`src/rtl/sw_pkg.sv`:
```
// Shared types and constants for the Smith-Waterman systolic array controller.
package sw_pkg;

    typedef enum logic [2:0] {
        StIdle,
        StLoad,
        StRun,
        StDrain,
        StDone
    } sw_state_e;

    localparam logic [1:0] BaseA = 2'd0;
    localparam logic [1:0] BaseC = 2'd1;
    localparam logic [1:0] BaseG = 2'd2;
    localparam logic [1:0] BaseT = 2'd3;

    localparam int InitEDefault = -512;

endpackage

```
`src/rtl/sw_max_tracker.sv`:
```
// Signed running maximum of the last-PE score, with optional position capture.
// Define SW_CTRL_POS_EN to track the reference index of the best score.
module sw_max_tracker #(
    parameter int unsigned WIDTH     = 10,
    parameter int unsigned REF_CNT_W = 16
) (
    input  logic                 clk,
    input  logic                 rst,
    input  logic                 clear,
    input  logic                 track,
    input  logic [WIDTH-1:0]     score,
    output logic [WIDTH-1:0]     max_score,
    output logic [REF_CNT_W-1:0] max_pos
);

    logic better;

    // Strict compare so ties keep the earlier position.
    assign better = track && ($signed(score) > $signed(max_score));

    always_ff @(posedge clk) begin
        if (rst || clear) begin
            max_score <= '0;
        end else if (better) begin
            max_score <= score;
        end
    end

`ifdef SW_CTRL_POS_EN
    logic [REF_CNT_W-1:0] pos_cnt;

    // Counts reference bases as their scores leave the array.
    always_ff @(posedge clk) begin
        if (rst || clear) begin
            pos_cnt <= '0;
            max_pos <= '0;
        end else if (track) begin
            pos_cnt <= pos_cnt + 1'b1;
            if (better) begin
                max_pos <= pos_cnt;
            end
        end
    end
`else
    assign max_pos = '0;
`endif

endmodule

```
`src/rtl/sw_array_ctrl.sv`:
```
// Sequencer for a linear systolic Smith-Waterman PE array: query load, reference stream, drain.
// Define SW_CTRL_POS_EN to report the reference position of the best score on max_pos.
module sw_array_ctrl
    import sw_pkg::*;
#(
    parameter int unsigned NUM_PE    = 64,
    parameter int unsigned WIDTH     = 10,
    parameter int unsigned REF_CNT_W = 16,
    parameter int          INIT_V    = 0,
    parameter int          INIT_E    = InitEDefault
) (
    input  logic                 clk,
    input  logic                 rst,
    input  logic                 start,
    output logic                 busy,
    input  logic                 q_valid,
    input  logic [1:0]           q_base,
    output logic                 q_ready,
    input  logic                 r_valid,
    input  logic [1:0]           r_base,
    input  logic                 r_last,
    output logic                 r_ready,
    output logic                 arr_stall,
    output logic [1:0]           arr_S,
    output logic                 arr_store_S,
    output logic [1:0]           arr_T,
    output logic                 arr_init,
    output logic [WIDTH-1:0]     arr_init_V,
    output logic [WIDTH-1:0]     arr_init_E,
    input  logic [WIDTH-1:0]     last_V,
    input  logic                 last_init,
    output logic                 done,
    output logic [WIDTH-1:0]     max_score,
    output logic [REF_CNT_W-1:0] max_pos
);

    localparam int unsigned    CntW    = $clog2(NUM_PE + 1);
    localparam logic [CntW-1:0] CntLast = CntW'(NUM_PE - 1);

    sw_state_e       state;
    logic [CntW-1:0] cnt;
    logic            job_start;
    logic            track;

    assign job_start  = (state == StIdle) && start;
    assign track      = !arr_stall && last_init;
    assign arr_init_V = WIDTH'(INIT_V);
    assign arr_init_E = WIDTH'(INIT_E);

    // cnt counts query acceptances in StLoad and drain cycles in StDrain.
    always_ff @(posedge clk) begin
        if (rst) begin
            state       <= StIdle;
            cnt         <= '0;
            busy        <= 1'b0;
            q_ready     <= 1'b0;
            r_ready     <= 1'b0;
            arr_stall   <= 1'b0;
            arr_S       <= 2'd0;
            arr_store_S <= 1'b0;
            arr_T       <= 2'd0;
            arr_init    <= 1'b0;
            done        <= 1'b0;
        end else begin
            done <= 1'b0;
            unique case (state)
                StIdle: begin
                    arr_stall   <= 1'b0;
                    arr_store_S <= 1'b0;
                    arr_init    <= 1'b0;
                    arr_S       <= 2'd0;
                    arr_T       <= 2'd0;
                    if (start) begin
                        state   <= StLoad;
                        cnt     <= '0;
                        busy    <= 1'b1;
                        q_ready <= 1'b1;
                    end
                end
                StLoad: begin
                    if (q_valid) begin
                        arr_S       <= q_base;
                        arr_store_S <= 1'b1;
                        arr_stall   <= 1'b0;
                        if (cnt == CntLast) begin
                            state   <= StRun;
                            cnt     <= '0;
                            q_ready <= 1'b0;
                            r_ready <= 1'b1;
                        end else begin
                            cnt <= cnt + 1'b1;
                        end
                    end else begin
                        // Freeze the whole chain so the partial query shift stays aligned.
                        arr_stall <= 1'b1;
                    end
                end
                StRun: begin
                    arr_store_S <= 1'b0;
                    if (r_valid) begin
                        arr_T     <= r_base;
                        arr_init  <= 1'b1;
                        arr_stall <= 1'b0;
                        if (r_last) begin
                            state   <= StDrain;
                            cnt     <= '0;
                            r_ready <= 1'b0;
                        end
                    end else begin
                        arr_stall <= 1'b1;
                    end
                end
                StDrain: begin
                    arr_init  <= 1'b0;
                    arr_T     <= 2'd0;
                    arr_stall <= 1'b0;
                    if (cnt == CntLast) begin
                        state <= StDone;
                    end else begin
                        cnt <= cnt + 1'b1;
                    end
                end
                StDone: begin
                    // The last base's score is tracked on this same edge.
                    done  <= 1'b1;
                    busy  <= 1'b0;
                    state <= StIdle;
                end
                default: begin
                    state <= StIdle;
                    busy  <= 1'b0;
                end
            endcase
        end
    end

    sw_max_tracker #(
        .WIDTH    (WIDTH),
        .REF_CNT_W(REF_CNT_W)
    ) u_max_tracker (
        .clk      (clk),
        .rst      (rst),
        .clear    (job_start),
        .track    (track),
        .score    (last_V),
        .max_score(max_score),
        .max_pos  (max_pos)
    );

endmodule

```
`config.mk`:
```
export PLATFORM = asap7
export DESIGN_NAME = sw_array_ctrl
export DESIGN_NICKNAME = d
export VERILOG_FILES = /design/src/rtl/sw_pkg.sv /design/src/rtl/sw_max_tracker.sv /design/src/rtl/sw_array_ctrl.sv
export SDC_FILE = /design/constraint.sdc
export NUM_CORES = 1
export LEC_CHECK = 0
export BUFFER_PORTS_ARGS = -buffer_cell BUFx4_ASAP7_75t_R
export CAP_MARGIN = 20
export CORE_UTILIZATION = 52
export CORNER = TC
export CTS_CLUSTER_SIZE = 10
export DETAILED_ROUTE_END_ITERATION = 8
export PLACE_DENSITY = 0.82
export SETUP_SLACK_MARGIN = 5.0
export SLEW_MARGIN = 5
export SYNTH_ARGS = -nofsm -noshare
export SYNTH_HDL_FRONTEND = slang
export SYNTH_SLANG_ARGS = --single-unit
```
`constraint.sdc`:
```
# times in ps, capacitances in fF
create_clock -name clk -period 341 [get_ports clk]
set_input_delay 51.15 -clock clk [delete_from_list [all_inputs] [get_ports clk]]
set_output_delay 51.15 -clock clk [all_outputs]
set_load 5 [all_outputs]
```
==> results of run 1 <==
-- Yosys cell counts (all sizes together), types with 4 or more instances --
cell    number  area (um^2)
AND3        11         1.01
INV         39         1.72
OAI22        4        0.583
NAND2        9        0.787
AO21        18         1.57
OA211       16         1.87
MAJ          4        0.525
AOI21        7        0.816
DFFHQN      31         9.04
OR3          6        0.539
XOR2         9         1.44
OA21         7        0.714
OR4          5        0.510
AND4         6        0.612
BUF         44         3.37
AND2         9        0.787
-- worst min-delay path by stage --
stage / startpoint / end / depth (start not counted)
2_1_floorplan: cnt[4] / cnt[4] / 2
3_3_place_gp: r_ready / r_ready / 2
3_5_place_dp: cnt[4] / cnt[4] / 2
4_1_cts: rst / cnt[5] / 2
5_1_grt: rst / r_ready / 2
6_report: rst / cnt[5] / 2
-- power breakdown --
part,switching (mW),internal [mW]
registers,0.00608,0.121
clock network,0.0371,0.0284
logic,0.0757,0.0583
-- layout by cell type (no fill, tap or decap), types with 3 or more instances in the layout --
master and count:
AOI21x1 7, OR4x1 5, OAI21x1 3, OR2x2 3, AND3x1 8, DFFHQNx1 31, MAJx2 4, OA211x2 16
AND2x2 9, TIELOx1 35, BUFx3 6, AO21x1 18, OAI22x1 4, OR3x1 5, XOR2x2 9, AND4x1 6
INVx1 38, NOR2x1 3, AND3x2 3, NAND2x1 9, BUFx4 41, OA21x2 7, BUFx2 6
-- through the flow --
| stage | area [um^2] | instances |
|---|---|---|
| after floorplan | 30.6 | 284 |
| after global placement | 33.5 | 341 |
| after detailed placement | 33.5 | 341 |
| after CTS | 34.2 | 349 |
| after global routing | 34.2 | 349 |
| final | 34.2 | 349 |
-- registers in the layout (all words and copies together) (netlist names) --
signal	cells
state	3
u_max_tracker.max_score	10
q_ready	1
arr_store_S	1
done	1
arr_S	2
busy	1
r_ready	1
arr_T	2
cnt	7
arr_stall	1
arr_init	1
-- final cells by class --
type / instances / area share (%)
clock buffer: 8 / 1.96
multi-input combinational: 134 / 43.6
sequential: 31 / 26.4
tap: 54 / 4.61
tie: 36 / 4.61
inverter: 39 / 5.03
timing repair buffer: 47 / 13.8
-- critical path, delay by kind of cell (launching register included) --
family	cells	cell delay, ps
simple gates	3	100
flops	1	70
compound gates	2	44
xor+xnor	1	42
buf+inv	1	29
-- layer usage --
metal / global-route usage [%] / wire, um
M2: 14.2 / 178
M3: 13.9 / 233
M4: 3.95 / 63
M5: 3.65 / 36
M6: 0 / 0
M7: 0 / 0
-- logic make-up (layout without fill, tap and decap cells) --
kind of cell,count (synthesis),in the layout,synth area share [%]
buf+inv,83,94,17.5
compound gates,63,63,25.0
simple gates,56,56,18.3
flops,31,31,31.0
xor+xnor,11,11,6.06
fa+ha+maj,4,4,1.80
other cells,2,36,0.300
==> results.ini, run 1 <==
[timing]
setup_tns_ps=0
layout_min_cycle_time_ps=300
setup_viol=0
min_period_over_period_pct=88.0
worstMarginPinSlew_ps=77.7
hold_viol=0
layout_setup_ws_ps=41.0
max_freq_mhz=3330
hold_slack_ps=23.7
rsz0062_at_grt=false
slew_viol_final=0
slew_headroom_pct=75.7
finalClockSkew_ps=4.91

[grt]
grt_pass1_wl_um=844
grt_overflow=0
grt_pass1_vias=2115
grt_max_degree=16
grt_usage_pct=7.26

[clock_network]
clk_latency_ps=51
cts_buffers=5
cts_root_buf=BUFx2
postCtsSetupRepairBufs=0
cts_tree=done
clk_pin_slew_ps=31
hold_buffers=0
clkSinkCount=31
htreeDepth=2
post_cts_resized=0
cts.path.max_buffers=2

[placement]
portBuffers=41
dpl_worst_slack_ps=36.3
dp_hpwl_um=421
gp_congestion=0.532

[synth]
synthArstFlopShare_pct=0
seq_area_frac_synth_pct=31.0
synth_warnings=1
synth_cell_types=35
syn_area_um2=29.1
synth.avg_cell_area_um2=0.116
ys_seq_elements=31
synthCells=250
synth-main-ff-cell=DFFHQNx1

[floorplan]
die_w_um=9.48
io_pins=78
core_um2=54.3
initial_core_util_pct=53.6
std_cell_rows=27
die_h_um=9.48
die-area_um2=89.9

[cells_and_area]
area_growth_pct=17.4
antenna_cells=0
regArea_um2=9.04
final_layout_size_suffix_gt1_share_pct=39.0
nets=315
multiInputGateArea_um2=14.9
fin_util_pct=62.9
fill_cells=311

[drt]
vias=2133
drt_iter0_markers=41
dr.pass1.iters=2
ant_nets=0
drcViolationCount=0
viasPerCell=6.11
routed_wl_um=513
wl_per_cell_um=1.47

[pwr]
cellPowerDensity_nw_per_um2=9560
ir_drop_uv=2140
power_mw=0.327
p_leak_nw=30.6

[setup_path]
setup.worst_path.end_class=flop
cpPeakStageDelay_ps=70
cp-startpoint=u_max_tracker.max_score[9]
r2r_end=u_max_tracker.max_score[3]
slowest_stage=DFFHQNx1
reg2reg_slack_ps=41
crit_fanout=6
worstPathCellList=XOR2x2, AND4x1, AND3x1, OR4x1, BUFx3, AO21x1, OA211x2
critPathCapture=u_max_tracker.max_score[3]
critical_path_arrival_ps=338
ff2ff_path_depth=7
cp.required_ps=379
critPathLaunchType=flop
worst-setup-path-type=flop to flop
regToRegStartpoint=u_max_tracker.max_score[9]

[run_status]
status=finished clean

[min_path]
hold_class=input pin to flop

[run]
maxCapViolCount=0

No activity file was read; power rests on OpenSTA's default activity.
==> run 2: changes to the inputs <==
- CORE_UTILIZATION: 52 -> 53
- CTS_BUF_LIST: default -> BUFx4_ASAP7_75t_R
- PLACE_DENSITY: 0.82 -> 0.84
==> results.ini, run 2 (same netlist as run 1, synthesis figures left out) <==
[placement]
gp_congestion=0.555  ; +4.4%
placed_area_um2=33.4  ; -0.26%
portBuffers=41  ; unchanged
dpl_worst_slack_ps=19.4  ; -16.9 ps
dp_hpwl_um=423  ; +0.38%

[timing]
setup_viol=0  ; unchanged
max_freq_mhz=3180  ; -4.6%
worstMarginPinSlew_ps=78.6  ; +0.911 ps
layout_setup_ws_ps=26.4  ; -14.6 ps
hold_viol=0  ; unchanged
slew_headroom_pct=75.4  ; -0.28 points
rsz0062_at_grt=false
setup_tns_ps=0  ; unchanged
layout_min_cycle_time_ps=315  ; +14.6 ps
min_period_over_period_pct=92.3  ; +4.3 points
slew_viol_final=0  ; unchanged
finalClockSkew_ps=3.07  ; -1.84 ps

[floorplan]
std_cell_rows=27  ; unchanged
die_h_um=9.41  ; -0.75%
initial_core_util_pct=54.4  ; +0.79 points
core_um2=53.5  ; -1.4%
die-area_um2=88.6  ; -1.5%
io_pins=78  ; unchanged
die_w_um=9.41  ; -0.75%

[drt]
ant_nets=0  ; unchanged
vias=2135  ; +0.094%
dr.pass1.iters=3  ; +1
viasPerCell=6.15  ; +0.67%
wl_per_cell_um=1.52  ; +3.7%
routed_wl_um=529  ; +3.1%
drcViolationCount=0  ; unchanged
drt_iter0_markers=19  ; -54%

[clock_network]
cts_tree=done
hold_buffers=0  ; unchanged
htreeDepth=2  ; unchanged
clk_pin_slew_ps=20  ; -11 ps
post_cts_resized=0  ; unchanged
cts_root_buf=BUFx4
postCtsSetupRepairBufs=0  ; unchanged
cts.path.max_buffers=2  ; unchanged
clk_latency_ps=54  ; +3 ps
clkSinkCount=31  ; unchanged
cts_buffers=5  ; unchanged

[cells_and_area]
final_common_cell=BUFx4
area_growth_pct=17.0
most-common-layout-cells=46 x BUFx4, 38 x INVx1, 35 x TIELOx1
reg.largest.list=u_max_tracker.max_score x10, cnt x7, state x3
largest_reg_flops=10  ; unchanged
final_area_um2=34.1  ; -0.38%
nets=314  ; -0.32%
antenna_cells=0  ; unchanged
final_layout_size_suffix_gt1_share_pct=38.6  ; -0.42 points
fill_cells=312  ; +0.32%
top_register=u_max_tracker.max_score

[grt]
grt_pass1_vias=2013  ; -4.8%
grt_pass1_wl_um=859  ; +1.8%
grt_overflow=0  ; unchanged
grt_usage_pct=7.55  ; +0.29 points
grt_max_degree=16  ; unchanged

[setup_path]
worstPathCellList=XOR2x2, AND4x1, OA21x2, OR4x1, NAND2x1, OA211x2
critical_path_arrival_ps=357  ; +19 ps
setup.worst_path.end_class=flop
cpPeakStageDelay_ps=69  ; about the same
cp.required_ps=383  ; +4 ps
slowest_stage=DFFHQNx1
worst-setup-path-type=flop to flop
crit_fanout=10  ; +4
critPathLaunchType=flop

[pwr]
p_leak_nw=30.4  ; -0.51%
ir_drop_uv=1930  ; -9.7%
cellPowerDensity_nw_per_um2=9580  ; +0.21%
switchingPower_mw=0.118  ; -0.31%
p_seq_share_pct=39.2  ; +0.2 points
clkPwrFrac_pct=19.7  ; -0.3 points
switching_share_pct=36.3  ; -0.048 points
p_int_mw=0.208  ; about the same
p_comb_share_pct=41.1  ; about the same

[run_status]
status=finished clean

[min_path]
hold_class=input pin to flop

[run]
maxCapViolCount=0  ; unchanged

run 2: metal layers:
layer  global-route usage [%]  part of all wire, %  up-vias  wire [um]
M1                          -                    -      856          -
M2                       15.9                   38     1092        200
M3                       13.7                   45      135        236
M4                       3.49                  9.6       52         51
M5                       4.04                  7.8        0         41
M6                          0                    0        0          0
M7                          0                    0        -          0
run 2: final timing paths:
| kind | to | from | slack, ps | cells after the start |
|---|---|---|---|---|
| worst max register to register | u_max_tracker.max_score[2] | u_max_tracker.max_score[9] | 26 | 6 |
| worst min-delay path | r_ready | rst | 23 | 2 |
| worst max-delay path | u_max_tracker.max_score[2] | u_max_tracker.max_score[9] | 26 | 6 |
| worst min register to register | arr_S[1] | arr_S[1] | 69 | 2 |
run 2: power by group through the flow:
stage	combinational (mW)	sequential [mW]	clock [mW]
4_1_cts	0.134	0.128	0.0653
6_report	0.134	0.128	0.0643
2_1_floorplan	0.118	0.133	0
3_5_place_dp	0.134	0.132	0
5_1_grt	0.140	0.128	0.0692
3_3_place_gp	0.133	0.132	0
run 2: worst max-delay path, delay by kind of cell (launching register included):
kind / cells / cell delay, ps
simple gates: 3 / 138
flops: 1 / 69
compound gates: 2 / 60
xor+xnor: 1 / 33
run 2: layout make-up:
cell class | instances | area, um^2 | area share (%)
Clock buffer | 5 | 0.510 | 1.50
Clock inverter | 2 | 0.117 | 0.342
Inverter | 39 | 1.72 | 5.05
Multi-Input combinational cell | 134 | 14.9 | 43.8
Sequential cell | 31 | 9.04 | 26.5
Tap cell | 54 | 1.57 | 4.62
Tie cell | 36 | 1.57 | 4.62
Timing Repair Buffer | 46 | 4.62 | 13.6
run 2: metrics by stage:
step | hold slack (ps) | util [%] | power (mW) | std cells
final | 22.5 | 63.6 | 0.326 | 347
after global routing | 20.5 | 63.6 | 0.337 | 347
after CTS | 22.4 | 63.6 | 0.327 | 347
after detailed placement | 68.7 | 62.4 | 0.266 | 340
after global placement | 68.5 | 62.4 | 0.265 | 340
after floorplan | 65.3 | - | 0.251 | 284
==> run 3: changes to the inputs <==
- BUFFER_PORTS_ARGS: -buffer_cell BUFx4_ASAP7_75t_R -> default
- CORE_UTILIZATION: 53 -> 55
- DONT_BUFFER_PORTS: default -> 1
- PLACE_DENSITY: 0.84 -> 0.73
==> results.ini, run 3 (same netlist as run 1, synthesis figures left out) <==
[setup_path]
setup.worst_path.end_class=flop
r2r_end=u_max_tracker.max_score[2]
worst-setup-path-type=flop to flop
crit_fanout=10  ; unchanged
regToRegStartpoint=u_max_tracker.max_score[9]
cp.required_ps=383  ; about the same
cpPeakStageDelay_ps=69  ; about the same
reg2reg_slack_ps=27  ; about the same
critPathLaunchType=flop
ff2ff_path_depth=6  ; unchanged
slowest_stage=DFFHQNx1
critical_path_arrival_ps=356  ; about the same
worstPathCellList=XOR2x2, AND4x1, OA21x2, OR4x1, NAND2x1, OA211x2

[timing]
setup_viol=0  ; unchanged
layout_min_cycle_time_ps=314  ; -0.251 ps
max_freq_mhz=3180  ; about the same
finalClockSkew_ps=2.94  ; -0.129 ps
hold_viol=0  ; unchanged
setup_tns_ps=0  ; unchanged
rsz0062_at_grt=false
hold_slack_ps=2.33  ; -20.2 ps
slew_headroom_pct=75.7  ; +0.31 points
min_period_over_period_pct=92.2  ; about the same
worstMarginPinSlew_ps=77.6  ; -0.996 ps
slew_viol_final=0  ; unchanged

[drt]
dr.pass1.iters=4  ; +1
wl_per_cell_um=1.70  ; +11%
ant_nets=0  ; unchanged
drcViolationCount=0  ; unchanged
routed_wl_um=520  ; -1.7%
viasPerCell=6.50  ; +5.7%
drt_iter0_markers=71  ; +52
vias=1990  ; -6.8%

[clock_network]
clk_latency_ps=54  ; about the same
cts_tree=done
cts.path.max_buffers=2  ; unchanged
htreeDepth=2  ; unchanged
post_cts_resized=0  ; unchanged
clk_pin_slew_ps=20  ; about the same
postCtsSetupRepairBufs=0  ; unchanged
clkSinkCount=31  ; unchanged
cts_buffers=5  ; unchanged
cts_root_buf=BUFx4
hold_buffers=2  ; +2

[grt]
grt_overflow=0  ; unchanged
grt_usage_pct=7.50  ; -0.045 points
grt_pass1_wl_um=834  ; -2.9%
grt_pass1_vias=1844  ; -8.4%
grt_max_degree=16  ; unchanged

[run]
maxCapViolCount=0  ; unchanged

[floorplan]
initial_core_util_pct=57.3  ; +2.9 points
core_um2=50.8  ; -5.1%
die_h_um=9.28  ; -1.4%
die_w_um=9.28  ; -1.4%
die-area_um2=86.0  ; -2.9%
std_cell_rows=26  ; -3.7%
io_pins=78  ; unchanged

[pwr]
p_leak_nw=23.8  ; -22%
cellPowerDensity_nw_per_um2=10500  ; +9.1%
ir_drop_uv=2110  ; +9.0%

[cells_and_area]
final_common_cell=INVx1
top_register=u_max_tracker.max_score
antenna_cells=0  ; unchanged
area_growth_pct=2.96
largest_reg_flops=10  ; unchanged
most-common-layout-cells=38 x INVx1, 35 x TIELOx1, 31 x DFFHQNx1
final_layout_size_suffix_gt1_share_pct=29.1  ; -9.4 points
fin_util_pct=59.0  ; -4.6 points
nets=274  ; -13%
reg.largest.list=u_max_tracker.max_score x10, cnt x7, state x3

[min_path]
hold_class=input pin to flop
holdPathEnd=state[2]
hold_start=rst
worstHoldPathCells=2  ; unchanged

[placement]
dp_hpwl_um=405  ; -4.3%
portBuffers=0  ; -100%
gp_congestion=0.519  ; -6.5%

[run_status]
status=finished clean

run 3: cell types whose count changed in the layout (fill, tap and decap cells not counted), sizes merged:
cell,before,now
BUF,51,12
run 3: worst max-delay path by stage:
stage                          startpoint                    endpoint  slack [ps]  cells after the start
3_3_place_gp   u_max_tracker.max_score[9]  u_max_tracker.max_score[3]          27                      6
5_1_grt        u_max_tracker.max_score[9]  u_max_tracker.max_score[2]          17                      6
6_report       u_max_tracker.max_score[9]  u_max_tracker.max_score[2]          27                      6
3_5_place_dp   u_max_tracker.max_score[9]  u_max_tracker.max_score[6]          27                      6
2_1_floorplan                    state[0]                      cnt[2]          48                      7
4_1_cts        u_max_tracker.max_score[9]  u_max_tracker.max_score[2]          28                      6
run 3: layout make-up:
cell class | instances | area [um^2]
fill | 300 | 20.8
timing repair buffer | 6 | 0.496
clock inverter | 2 | 0.117
multi-input combinational | 134 | 14.9
sequential | 31 | 9.04
clock buffer | 6 | 0.612
tap | 52 | 1.52
inverter | 39 | 1.72
tie | 36 | 1.57
run 3: report_power, final:
group | total, mW | internal (mW) | switching, mW | leakage [nW]
combinational | 0.116 | 0.0448 | 0.0711 | 16.2
clock | 0.0697 | 0.0331 | 0.0367 | 0.819
sequential | 0.128 | 0.122 | 0.00600 | 6.85
total | 0.313 | 0.200 | 0.114 | 23.8
run 3: per-layer routing:
metal	vias up	GRT usage, %	wire, um
M1	777	-	-
M2	1014	15.2	181
M3	150	13.1	223
M4	49	5.34	79
M5	0	3.60	35
M6	0	0	0
M7	-	0	0
run 3: stage by stage:
step	instance area [um^2]	worst slack [ps]	total power, mW	instances
after global placement	29.1	27.5	0.247	296
after global routing	30.0	17.4	0.324	306
after CTS	30.0	27.9	0.315	306
after detailed placement	29.1	26.8	0.247	296
after floorplan	30.6	48.2	0.251	284
final	30.0	26.6	0.313	306
run 3: critical path, delay by kind of cell, from the launching register on:
family,cells,cell delay [ps]
AND/OR/NAND/NOR,3,139
flip-flops,1,69
AO/OA/AOI/OAI,2,60
XOR/XNOR,1,32
